### src/rtl/alu_op_sequencer.sv
// alu_op_sequencer: LOAD/EXEC/WB control FSM for the 16-bit ALU datapath
module alu_op_sequencer #(
  parameter int unsigned ADD_CYCLES = 1,
  parameter int unsigned MUL_CYCLES = 2,
  parameter int unsigned DIV_CYCLES = 2
) (
  input  logic       clk,
  input  logic       rst_n,
  input  logic       cmd_valid,
  input  logic [2:0] cmd_op,
  input  logic       cmd_src_b,
  output logic       cmd_ready,
  output logic [1:0] a_s,
  output logic [3:0] b_s,
  output logic [5:0] res_sel,
  output logic       acc_we,
  output logic       acc_clr,
  output logic       busy,
  output logic       done
);
  typedef enum logic [1:0] {IDLE, LOAD, EXEC, WB} state_t;
  localparam logic [2:0] OP_NOP = 3'd0;
  localparam logic [2:0] OP_ADD = 3'd1;
  localparam logic [2:0] OP_MUL = 3'd5;
  localparam logic [2:0] OP_DIV = 3'd6;
  localparam logic [2:0] OP_CLR = 3'd7;
  if (ADD_CYCLES < 1 || ADD_CYCLES > 15 || MUL_CYCLES < 1 || MUL_CYCLES > 15 ||
      DIV_CYCLES < 1 || DIV_CYCLES > 15) begin : g_bad_cycles
    $error("alu_op_sequencer: *_CYCLES must be in 1..15");
  end
  state_t     state, state_d;
  logic [2:0] op_q, op_d;
  logic       src_q, src_d;
  logic [3:0] cnt_q, cnt_d;
  logic       alu_op;
  logic [3:0] lat_m1;
  // state, latched command and EXEC countdown
  always_ff @(posedge clk or negedge rst_n) begin
    if (!rst_n) begin
      state <= IDLE;
      op_q  <= OP_NOP;
      src_q <= 1'b0;
      cnt_q <= 4'd0;
    end else begin
      state <= state_d;
      op_q  <= op_d;
      src_q <= src_d;
      cnt_q <= cnt_d;
    end
  end
  // next-state: accept in IDLE, load latency-1 in LOAD, count down in EXEC
  always_comb begin
    state_d = state;
    op_d    = op_q;
    src_d   = src_q;
    cnt_d   = cnt_q;
    alu_op  = op_q != OP_NOP && op_q != OP_CLR;
    lat_m1  = op_q == OP_ADD ? 4'(ADD_CYCLES - 1) :
              op_q == OP_MUL ? 4'(MUL_CYCLES - 1) :
              op_q == OP_DIV ? 4'(DIV_CYCLES - 1) : 4'd0;
    case (state)
      IDLE: if (cmd_valid) begin
        state_d = LOAD;
        op_d    = cmd_op;
        src_d   = cmd_src_b;
      end
      LOAD: begin
        state_d = EXEC;
        cnt_d   = lat_m1;
      end
      EXEC: if (cnt_q == 4'd0) state_d = WB; else cnt_d = cnt_q - 4'd1;
      WB:   state_d = IDLE;
      default: state_d = IDLE;
    endcase
  end
  // outputs decoded purely from registered state and latched op
  always_comb begin
    cmd_ready = state == IDLE;
    busy      = state != IDLE;
    done      = state == WB;
    a_s       = (state == LOAD && alu_op) ? 2'b10 : 2'b01;
    b_s       = state != LOAD ? 4'b0001 :
                op_q == OP_CLR ? 4'b1000 :
                op_q == OP_NOP ? 4'b0001 :
                src_q ? 4'b0010 : 4'b0100;
    res_sel   = ((state == EXEC || state == WB) && alu_op) ? 6'b000001 << (op_q - 3'd1) : 6'b0;
    acc_we    = state == WB && alu_op;
    acc_clr   = state == WB && op_q == OP_CLR;
  end
endmodule
### config.mk
export PLATFORM = asap7
export DESIGN_NAME = alu_op_sequencer
export DESIGN_NICKNAME = d
export VERILOG_FILES = /design/src/rtl/alu_op_sequencer.sv
export SDC_FILE = /design/constraint.sdc
export NUM_CORES = 1
export LEC_CHECK = 0
export BUFFER_PORTS_ARGS = -buffer_cell BUFx2_ASAP7_75t_R
export CORE_ASPECT_RATIO = 0.75
export CORE_MARGIN = 2
export CORE_UTILIZATION = 50
export CORNER = TC
export DETAILED_ROUTE_END_ITERATION = 8
export PLACE_DENSITY = 0.82
export SYNTH_ARGS = -nofsm -noshare
export SYNTH_HDL_FRONTEND = slang
export SYNTH_SLANG_ARGS = --single-unit
### constraint.sdc
# times in ps, capacitances in fF
create_clock -name clk -period 360 [get_ports clk]
set_input_delay 18 -clock clk [delete_from_list [all_inputs] [get_ports clk]]
set_output_delay 18 -clock clk [all_outputs]
set_load 2 [all_outputs]
==> results of run 1 <==
[power breakdown]
part	internal, mW	switching [mW]
logic	0.0684	0.0647
clock network	0.00857	0.0100
registers	0.0448	0.0323
total	0.122	0.107
[per-stage QoR]
stage	total power, mW	utilization (%)	worst slack [ps]	hold slack (ps)
2_1_floorplan	0.1971	-	166.1	-3.163
3_3_place_gp	0.2068	64.43	123.4	20.98
3_5_place_dp	0.2109	64.43	120.8	20.83
4_1_cts	0.2301	66.98	75.86	0.2868
5_1_grt	0.2396	67.71	63.57	0.5568
6_report	0.2289	67.71	76.09	2.332
[what timing repair did]
item | in CTS | in global routing
endpoints found under the hold margin | 12 | 2
hold buffers | 4 | 2
gates resized for setup | 0 | 0
[kinds of logic (layout without fill, tap and decap cells)]
| logic type | count (synthesis) | in the layout | synth area share (%) |
|---|---|---|---|
| AND/OR/NAND/NOR | 36 | 36 | 34.82 |
| buffers and inverters | 22 | 48 | 14.30 |
| AO/OA/AOI/OAI | 12 | 12 | 12.42 |
| flip-flops | 10 | 10 | 35.09 |
| XOR/XNOR | 2 | 2 | 2.969 |
| other | 1 | 10 | 0.4049 |
[worst max-delay path, stage by stage, from the launching register on]
cell and delay (ps):
DFFASRHQNx1 112, INVx1 52, OR3x1 40, BUFx2 23
[final timing paths]
kind                                      start                   end  slack, ps  cells past startpoint
max                        state[1]$_DFFE_PN0P_                b_s[0]         76                      3
min                                   cmd_src_b     src_q$_DFFE_PN0P_          2                      2
max reg2reg                state[1]$_DFFE_PN0P_  cnt_q[3]$_DFFE_PN0P_        124                      3
min reg2reg                cnt_q[3]$_DFFE_PN0P_  cnt_q[3]$_DFFE_PN0P_         83                      2
max in group asynchronous                 rst_n  cnt_q[1]$_DFFE_PN0P_        337                      3
min in group asynchronous                 rst_n   op_q[1]$_DFFE_PN0P_          7                      3
[flip-flops by register name (all words and copies together) (netlist names)]
| name | count |
|---|---|
| op_q | 3 |
| state | 2 |
| src_q | 1 |
| cnt_q | 4 |
[layout by cell type, fill, tap and decap left out]
cell type     n
AND2x2        2
AND2x4        2
AND3x1        9
AND4x1        4
AND5x2        1
AO21x1        5
AO22x1        2
AO32x1        2
AOI211x1      1
BUFx2        32
BUFx3         1
DFFASRHQNx1  10
INVx1        15
NAND2x1       4
NAND3x1       1
NOR2x1        5
NOR2x2        1
NOR3x1        1
OA211x2       2
OR3x1         4
OR4x1         2
TIEHIx1      10
XOR2x2        2
[layout make-up]
cell class / count / area [um^2]
fill: 111 / 6.459
multi-input combinational: 50 / 5.424
sequential: 10 / 3.791
timing repair buffer: 30 / 2.202
tap: 28 / 0.8165
inverter: 15 / 0.6561
tie: 10 / 0.4374
clock buffer: 3 / 0.2187
[layer usage]
layer  share of wire (%)  up-vias
M7                     0        -
M6                     0        0
M5                   4.1        0
M4                    12       13
M3                    46       43
M2                    38      437
M1                     -      337
==> results.md, run 1 <==
* Setup bufs post-CTS at 0
* Vias in the first global route at 800
* Critical setup path kind: reg2out
* Tot GR Track Use at 3.966%
* Top FF cell, synth: DFFASRHQNx1
* Status: finished, final reports clean
* WP data arrival at 266 ps
* RSZ-0062 raised after global routing: no
* Area post-placement at 12.89 um^2
* Leakage at 9.495 nW
* Largest cells by area after synthesis: DFFASRHQNx1 35%, AND3x1 7.3%, BUFx6f 6.7%, INVx1 6.1%, AO21x1 4.0%
* Residual DRC count at 0
* Slew @ Worst Pin at 125.9 ps
* Final nets at 127
* Worst-skew pair later-pin latency at 38 ps
* M3 Wirelength at 111 um
* CTS tree: built
* Hpwl dp at 198.7 um
* Starting density of the core at 54.01%
* Ys async rst share at 100.0%
* RePlAce Congestion at 0.4776
* Grt ovf at 0
* Via count at 830
* Max FO, Critical Path at 15
* Mean Syn Cell Area at 0.1302 um^2
* Largest net degree at the start of global routing at 16
* IO Pins at 24
* Peak supply drop at 6083 uV
* Clk root buf: BUFx2
* Crit path capture type: primary output
* Hold Fails Final Rpt at 0
* Inst Count DP at 137
* Cell area power density at 16900 nW/um^2
* M4 Use GR at 2.091%
* Iteration-0 DRC Markers at 38
* Share of post-route cells with drive strength above 1 at 36.44%
* Relative slew margins at 60.65%
* Max-cap violations at 0
* GR Util M2 at 8.060%
* Synth Warn # at 1
* GR Layer Usage M3 at 7.578%
* Worst-path clk slew at 17 ps
* Post-synthesis sequential area ratio at 35.09%
* Die area at 75.17 um^2
* Antenna-violating nets left at 0
* Port buffer count at 23
* Synth top area share at 35.09%
* Post-Route WL at 243 um
* WL/cell at 1.664 um
* Achievable frequency at 3.522 GHz
* Synthesized flop and latch total at 10
* Most common cell in the netlist: INVx1
* Die Span Y at 8.025 um
* Die span in x at 9.367 um
* Synth cell types at 24
* Global-route wire length before repair at 388 um
* Num rows at 14
* Worst setup SP type: flip-flop
* Finished Cell Area at 13.54 um^2
* H-tree levels at 1
* Setup_tns at 0 ps
* Max clock buf depth at 2
* Routed M2 length at 92 um
* Post-synth design cell area at 10.80 um^2
* Fin cells at 146
* Ant diodes at 0
* Setup violators final at 0
* Worst Hold Class: in2reg
* Vias per cell at 5.685
* M4 WL post-DR at 28 um
* Final period util at 78.86%
* Yosys top cell by area: DFFASRHQNx1
* Most instantiated cells after synthesis: 15 x INVx1, 10 x DFFASRHQNx1, 9 x AND3x1
* Core Box Area at 20.00 um^2
* Most used routing layer: M2
* Final Max Slew Viols at 0
* Clock period minus worst slack at 283.9 ps
* Cells after Synth at 83
* CTS sink count at 10
* Area grow syn2layout at 25.37%
* Setup Skew at 2.159 ps
* Worst EP required at 342 ps
* CTS Buf Count at 3
* Pre-antenna DRT Iters at 2
Power figures use the tool's default switching activity.
==> inputs of run 2 (changes only) <==
- CORE_UTILIZATION: 50 -> 46
- PLACE_DENSITY: 0.82 -> 0.79
- clock period: 360 -> 230 ps (I/O delays scaled with it)
==> results.md, run 2 (synthesis results as in run 1) <==
* Pre-antenna DRT Iters at 2 (unchanged)
* Final period util at 104.8%
* CTS tree: built
* Max reg flops at 4 (unchanged)
* M3 Wirelength at 128 um (+15%)
* Failing checks: setup timing
* Peak supply drop at 12740 uV (+110%)
* Vias per cell at 5.692 (+0.13%)
* Top reg by flops: cnt_q
* Die Span Y at 8.197 um (+2.1%)
* FF/Latch Area at 3.791 um^2 (unchanged)
* Antenna-violating nets left at 0 (unchanged)
* Core Box Area at 20.82 um^2 (+4.1%)
* Share of post-route cells with drive strength above 1 at 50.35% (+14 points)
* Area post-placement at 13.38 um^2 (+3.8%)
* Max FO, Critical Path at 4 (-11)
* Iteration-0 DRC Markers at 11 (-71%)
* CTS Buf Count at 3 (unchanged)
* Inst Count DP at 142 (+3.6%)
* Clock period minus worst slack at 240.9 ps
* Area grow syn2layout at 51.01%
* Clk root buf: BUFx2
* Setup Skew at 2.305 ps (+0.1465 ps)
* Cell area power density at 29250 nW/um^2 (+73%)
* Die area at 78.66 um^2 (+4.6%)
* Setup_tns at -73.76 ps (-73.76 ps)
* Port buffer count at 23 (unchanged)
* WL/cell at 1.645 um (-1.2%)
* Worst setup SP type: flip-flop
* Worst-path clk slew at 18 ps (about the same)
* Leakage at 13.68 nW (+44%)
* Max clock buf depth at 2 (unchanged)
* Worst Hold Class: in2reg
* Starting density of the core at 51.89% (-2.1 points)
* Fillers at 98 (-12%)
* Finished Cell Area at 16.32 um^2 (+20%)
* Crit path setup slack, layout at -10.93 ps (-87.02 ps)
* Grt ovf at 0 (unchanged)
* RSZ-0062 raised after global routing: yes
* Global-route wire length before repair at 446 um (+15%)
* Setup violators final at 10 (+10)
* M4 WL post-DR at 26 um (-7.1%)
* Slew @ Worst Pin at 71.51 ps (-54.41 ps)
* Multi-input gate area at 5.628 um^2 (+3.8%)
* Num rows at 14 (unchanged)
* Worst-skew pair later-pin latency at 39 ps (about the same)
* Routed M2 length at 112 um (+22%)
* RePlAce Congestion at 0.4894 (+2.5%)
* Relative slew margins at 77.65% (+17 points)
* Final nets at 150 (+18%)
* Via count at 962 (+16%)
* Tot GR Track Use at 4.401% (+0.43 points)
* CTS sink count at 10 (unchanged)
* Worst EP required at 219 ps (-124 ps)
* Util after Layout at 78.36% (+11 points)
* Critical setup path kind: reg2out
* WP data arrival at 229 ps (-36 ps)
* Ant diodes at 0 (unchanged)
* H-tree levels at 1 (unchanged)
* Hold slack at 8.952 ps (+6.620 ps)
* R2r setup slk at -6 ps (-130 ps)
* Largest net degree at the start of global routing at 11 (-5)
* Leading cell types in the layout, fill and taps excluded: 29 x BUFx3, 21 x BUFx2, 13 x INVx1
* Leading cell type in the layout, fill and taps excluded: BUFx3
* IO Pins at 24 (unchanged)
* Biggest regs: cnt_q: 4 flops, op_q: 3 flops, state: 2 flops
* Status: complete, but fails checks
* Fin cells at 169 (+16%)
* Post-Route WL at 278 um (+14%)
* Die span in x at 9.596 um (+2.4%)
* Achievable frequency at 4.151 GHz
* Hold Fails Final Rpt at 0 (unchanged)
* Final Max Slew Viols at 0 (unchanged)
* Residual DRC count at 0 (unchanged)
* Vias in the first global route at 922 (+15%)
* Hpwl dp at 191.5 um (-3.6%)
* Max-cap violations at 0 (unchanged)
* Crit path capture type: primary output
==> run 2: cell types whose count changed in the layout (fill, tap and decap cells not counted), sizes merged <==
cell / delta
BUF: +23
==> run 2: path summary, 6_finish.rpt <==
| path | cells after the start | startpoint | endpoint |
|---|---|---|---|
| min | 3 | cmd_op[0] | op_q[0]$_DFFE_PN0P_ |
| max | 5 | op_q[1]$_DFFE_PN0P_ | acc_we |
| min in group asynchronous | 4 | rst_n | cnt_q[2]$_DFFE_PN0P_ |
| max in group asynchronous | 4 | rst_n | state[0]$_DFFE_PN0P_ |
| min reg2reg | 2 | cnt_q[3]$_DFFE_PN0P_ | cnt_q[3]$_DFFE_PN0P_ |
| max reg2reg | 6 | op_q[1]$_DFFE_PN0P_ | cnt_q[0]$_DFFE_PN0P_ |
==> run 2: metal layers <==
| layer | part of all wire [%] | global-route usage (%) | vias to the layer above |
|---|---|---|---|
| M1 | - | - | 383 |
| M3 | 46 | 8.480 | 62 |
| M4 | 9.4 | 1.728 | 12 |
| M7 | 0 | 0 | - |
| M6 | 0 | 0 | 0 |
| M5 | 3.6 | 1.416 | 0 |
| M2 | 40 | 9.797 | 505 |
==> run 2: power by group <==
part           switching, mW  internal, mW
sequential            0.0251        0.0700
combinational          0.159         0.193
clock                 0.0164        0.0134
==> run 2: timing repair <==
action,4_1_cts,5_1_grt
hold buffers,8,0
pin swaps,5,7
endpoints found under the setup margin,14,13
setup buffers,13,3
hold endpoints to repair,15,0
resized for setup,19,7
gates cloned,0,0
==> run 2: cell type report <==
class                   count  share of cell area (%)
multi-input cells          50                   34.50
repair buffers             53                   28.95
flip-flops and latches     10                   23.24
well taps                  28                   5.004
inverters                  15                   4.290
tie cells                  10                   2.681
clock buffers               3                   1.340
==> run 2: per-stage QoR <==
stage | setup slack (ps) | total power [mW]
2_1_floorplan | 42.55 | 0.3086
3_3_place_gp | 18.33 | 0.3454
3_5_place_dp | 12.43 | 0.3493
4_1_cts | -14.43 | 0.4523
5_1_grt | -19.95 | 0.4966
6_report | -10.93 | 0.4772
==> run 2: critical path: stages (launching register included) <==
cell and delay, ps:
DFFASRHQNx1 75, BUFx3 32, AND3x1 21, OR4x1 34, INVx1 10, BUFx3 19
==> inputs of run 3 (changes only) <==
- CORE_MARGIN: 2 -> default
==> results.md, run 3 (synthesis results as in run 1) <==
* Seq pwr share at 18.6% (-1.3 points)
* Final Max Slew Viols at 0 (unchanged)
* Max reg flops at 4 (unchanged)
* Inst Count DP at 147 (+3.5%)
* Antenna-violating nets left at 0 (unchanged)
* WP data arrival at 229 ps (about the same)
* Clock period minus worst slack at 240.9 ps (-0.04930 ps)
* Setup violators final at 8 (-2)
* Sw frac at 40.58% (-1.4 points)
* Worst Hold Class: in2reg
* Worst Hold Endpoint: op_q[1]$_DFFE_PN0P_
* R2R Path End: cnt_q[0]$_DFFE_PN0P_
* CTS Buf Count at 3 (unchanged)
* Tot GR Track Use at 6.632% (+2.2 points)
* Vias per cell at 5.440 (-4.4%)
* Biggest regs: cnt_q: 4 flops, op_q: 3 flops, state: 2 flops
* Fin cells at 168 (-0.59%)
* R2R depth at 5 (-1)
* Slew @ Worst Pin at 68.50 ps (-3.005 ps)
* Core Box Area at 22.53 um^2 (+8.2%)
* Via count at 914 (-5.0%)
* Top reg by flops: cnt_q
* Largest net degree at the start of global routing at 11 (unchanged)
* Final period util at 104.7% (about the same)
* Num rows at 15 (+1)
* Failing checks: setup timing
* CTS tree: built
* Max-cap violations at 0 (unchanged)
* Critical-path top delay cell: DFFASRHQNx1
* Clock power frac at 9.9% (+3.7 points)
* Switching pwr at 0.1912 mW (-4.6%)
* Pre-antenna DRT Iters at 3 (+1)
* Crit path setup slack, layout at -10.88 ps (+0.04930 ps)
* Residual DRC count at 0 (unchanged)
* RePlAce Congestion at 0.4870 (-0.49%)
* Clk root buf: BUFx2
* Worst Hold Path Cells at 3 (unchanged)
* Leakage at 13.44 nW (-1.7%)
* Final nets at 146 (-2.7%)
* Max FO, Critical Path at 6 (+2)
* Crit path capture type: primary output
* Worst-path clk slew at 20 ps (+2 ps)
* Grt ovf at 0 (unchanged)
* Max clock buf depth at 2 (unchanged)
* CP max stage delay at 62 ps (-14 ps)
* H-tree levels at 1 (unchanged)
* Critical setup path kind: reg2out
* Cell area power density at 29240 nW/um^2 (about the same)
* RSZ-0062 raised after global routing: yes
* Worst-skew pair later-pin latency at 40 ps (about the same)
* Vias in the first global route at 943 (+2.3%)
* Peak supply drop at 14850 uV (+17%)
* Leading cell types in the layout, fill and taps excluded: 22 x BUFx2, 22 x BUFx3, 12 x INVx1
* FF/Latch Area at 3.791 um^2 (unchanged)
* Logic pwr share at 71.5% (-2.3 points)
* Area grow syn2layout at 49.12%
* Die Span Y at 6.197 um (-24%)
* Reg2reg start: op_q[1]$_DFFE_PN0P_
* WP buf/inv at 2 (-1)
* Port buffer count at 23 (unchanged)
* Worst setup SP type: flip-flop
* Global-route wire length before repair at 396 um (-11%)
* Relative slew margins at 78.59% (+0.94 points)
* Starting density of the core at 47.96% (-3.9 points)
* Achievable frequency at 4.151 GHz (about the same)
* Fillers at 105 (+7.1%)
* Hold Fails Final Rpt at 0 (unchanged)
* Share of post-route cells with drive strength above 1 at 49.28% (-1.1 points)
* CTS sink count at 10 (unchanged)
* Worst path top cell family by delay: simple AND/OR/NAND/NOR gates
* Critical-path cell list: BUFx6f > NAND3x1 > AND4x2 > AND2x4 > BUFx6f
* Worst EP required at 219 ps (about the same)
* R2r setup slk at 12 ps (+17 ps)
* Post-Route WL at 235 um (-15%)
* Ant diodes at 0 (unchanged)
* Util after Layout at 71.52% (-6.8 points)
* P_int at 0.2799 mW (+1.1%)
* Multi-input gate area at 5.497 um^2 (-2.3%)
* Status: complete, but fails checks
* IO Pins at 24 (unchanged)
* WL/cell at 1.399 um (-15%)
* Hpwl dp at 164 um (-14%)
* Hold path start: cmd_op[1]
* Iteration-0 DRC Markers at 18 (+7)
* Die span in x at 7.596 um (-21%)
* Crit-path most repeated cell: BUFx6f
* Setup Skew at 2.805 ps (+0.5000 ps)
* Die area at 47.07 um^2 (-40%)
run 3: cell types whose count changed in the layout (fill, tap and decap cells not counted), sizes merged:
cell	delta
BUF	-3
run 3: per-stage QoR:
step	cell area, um^2	hold slack, ps	power (mW)	setup TNS, ps	setup WS (ps)
3_5_place_dp	13.65	14.53	0.3561	0	15.35
5_1_grt	16.11	6.004	0.4898	-108.2	-17.49
6_report	16.11	7.662	0.4712	-45.78	-10.88
3_3_place_gp	13.65	14.58	0.3511	0	17.60
4_1_cts	15.73	6.886	0.4522	-36.86	-10.32
2_1_floorplan	11.20	-9.663	0.3086	0	42.55
run 3: worst register-to-register path, delay by kind of cell (launching register included):
| kind | cells | stage delay, ps |
|---|---|---|
| xor+xnor | 1 | 33 |
| flops | 1 | 77 |
| buf+inv | 2 | 49 |
| compound gates | 1 | 25 |
| simple gates | 1 | 19 |
run 3: final cells by class:
| type | count | share of cell area [%] |
|---|---|---|
| clock buffers | 4 | 2.443 |
| inverters | 15 | 4.344 |
| multi-input cells | 50 | 34.12 |
| flip-flops and latches | 10 | 23.53 |
| well taps | 30 | 5.430 |
| tie cells | 10 | 2.715 |
| repair buffers | 49 | 27.42 |
run 3: power by group through the flow:
stage	logic, mW	registers [mW]	clock network (mW)
floorplan	0.218	0.0907	0
global placement	0.240	0.111	0
detailed placement	0.244	0.112	0
CTS	0.319	0.0871	0.0464
global route	0.352	0.0889	0.0491
finish	0.337	0.0876	0.0465
run 3: routing by layer:
layer | track usage [%] | share of wire (%) | wire [um]
M3 | 14.11 | 51 | 119
M4 | 2.102 | 11 | 26
M7 | 0 | 0 | 0
M2 | 12.89 | 32 | 76
M5 | 3.395 | 5.1 | 12
M6 | 0 | 0 | 0
run 3: worst max-delay path by stage:
stage | startpoint | to | cells past startpoint
floorplan | op_q[1]$_DFFE_PN0P_ | b_s[1] | 5
global placement | op_q[2]$_DFFE_PN0P_ | b_s[2] | 4
detailed placement | op_q[0]$_DFFE_PN0P_ | b_s[1] | 4
CTS | op_q[2]$_DFFE_PN0P_ | acc_we | 6
global route | op_q[0]$_DFFE_PN0P_ | b_s[2] | 5
finish | op_q[2]$_DFFE_PN0P_ | b_s[2] | 5
run 3: repair_timing:
action                                  4_1_cts  5_1_grt
gates resized for setup                      15       10
hold buffers                                  8        0
pin swaps                                     3        4
setup buffers                                 7        2
hold endpoints to repair                     15        0
endpoints found under the setup margin       15       13
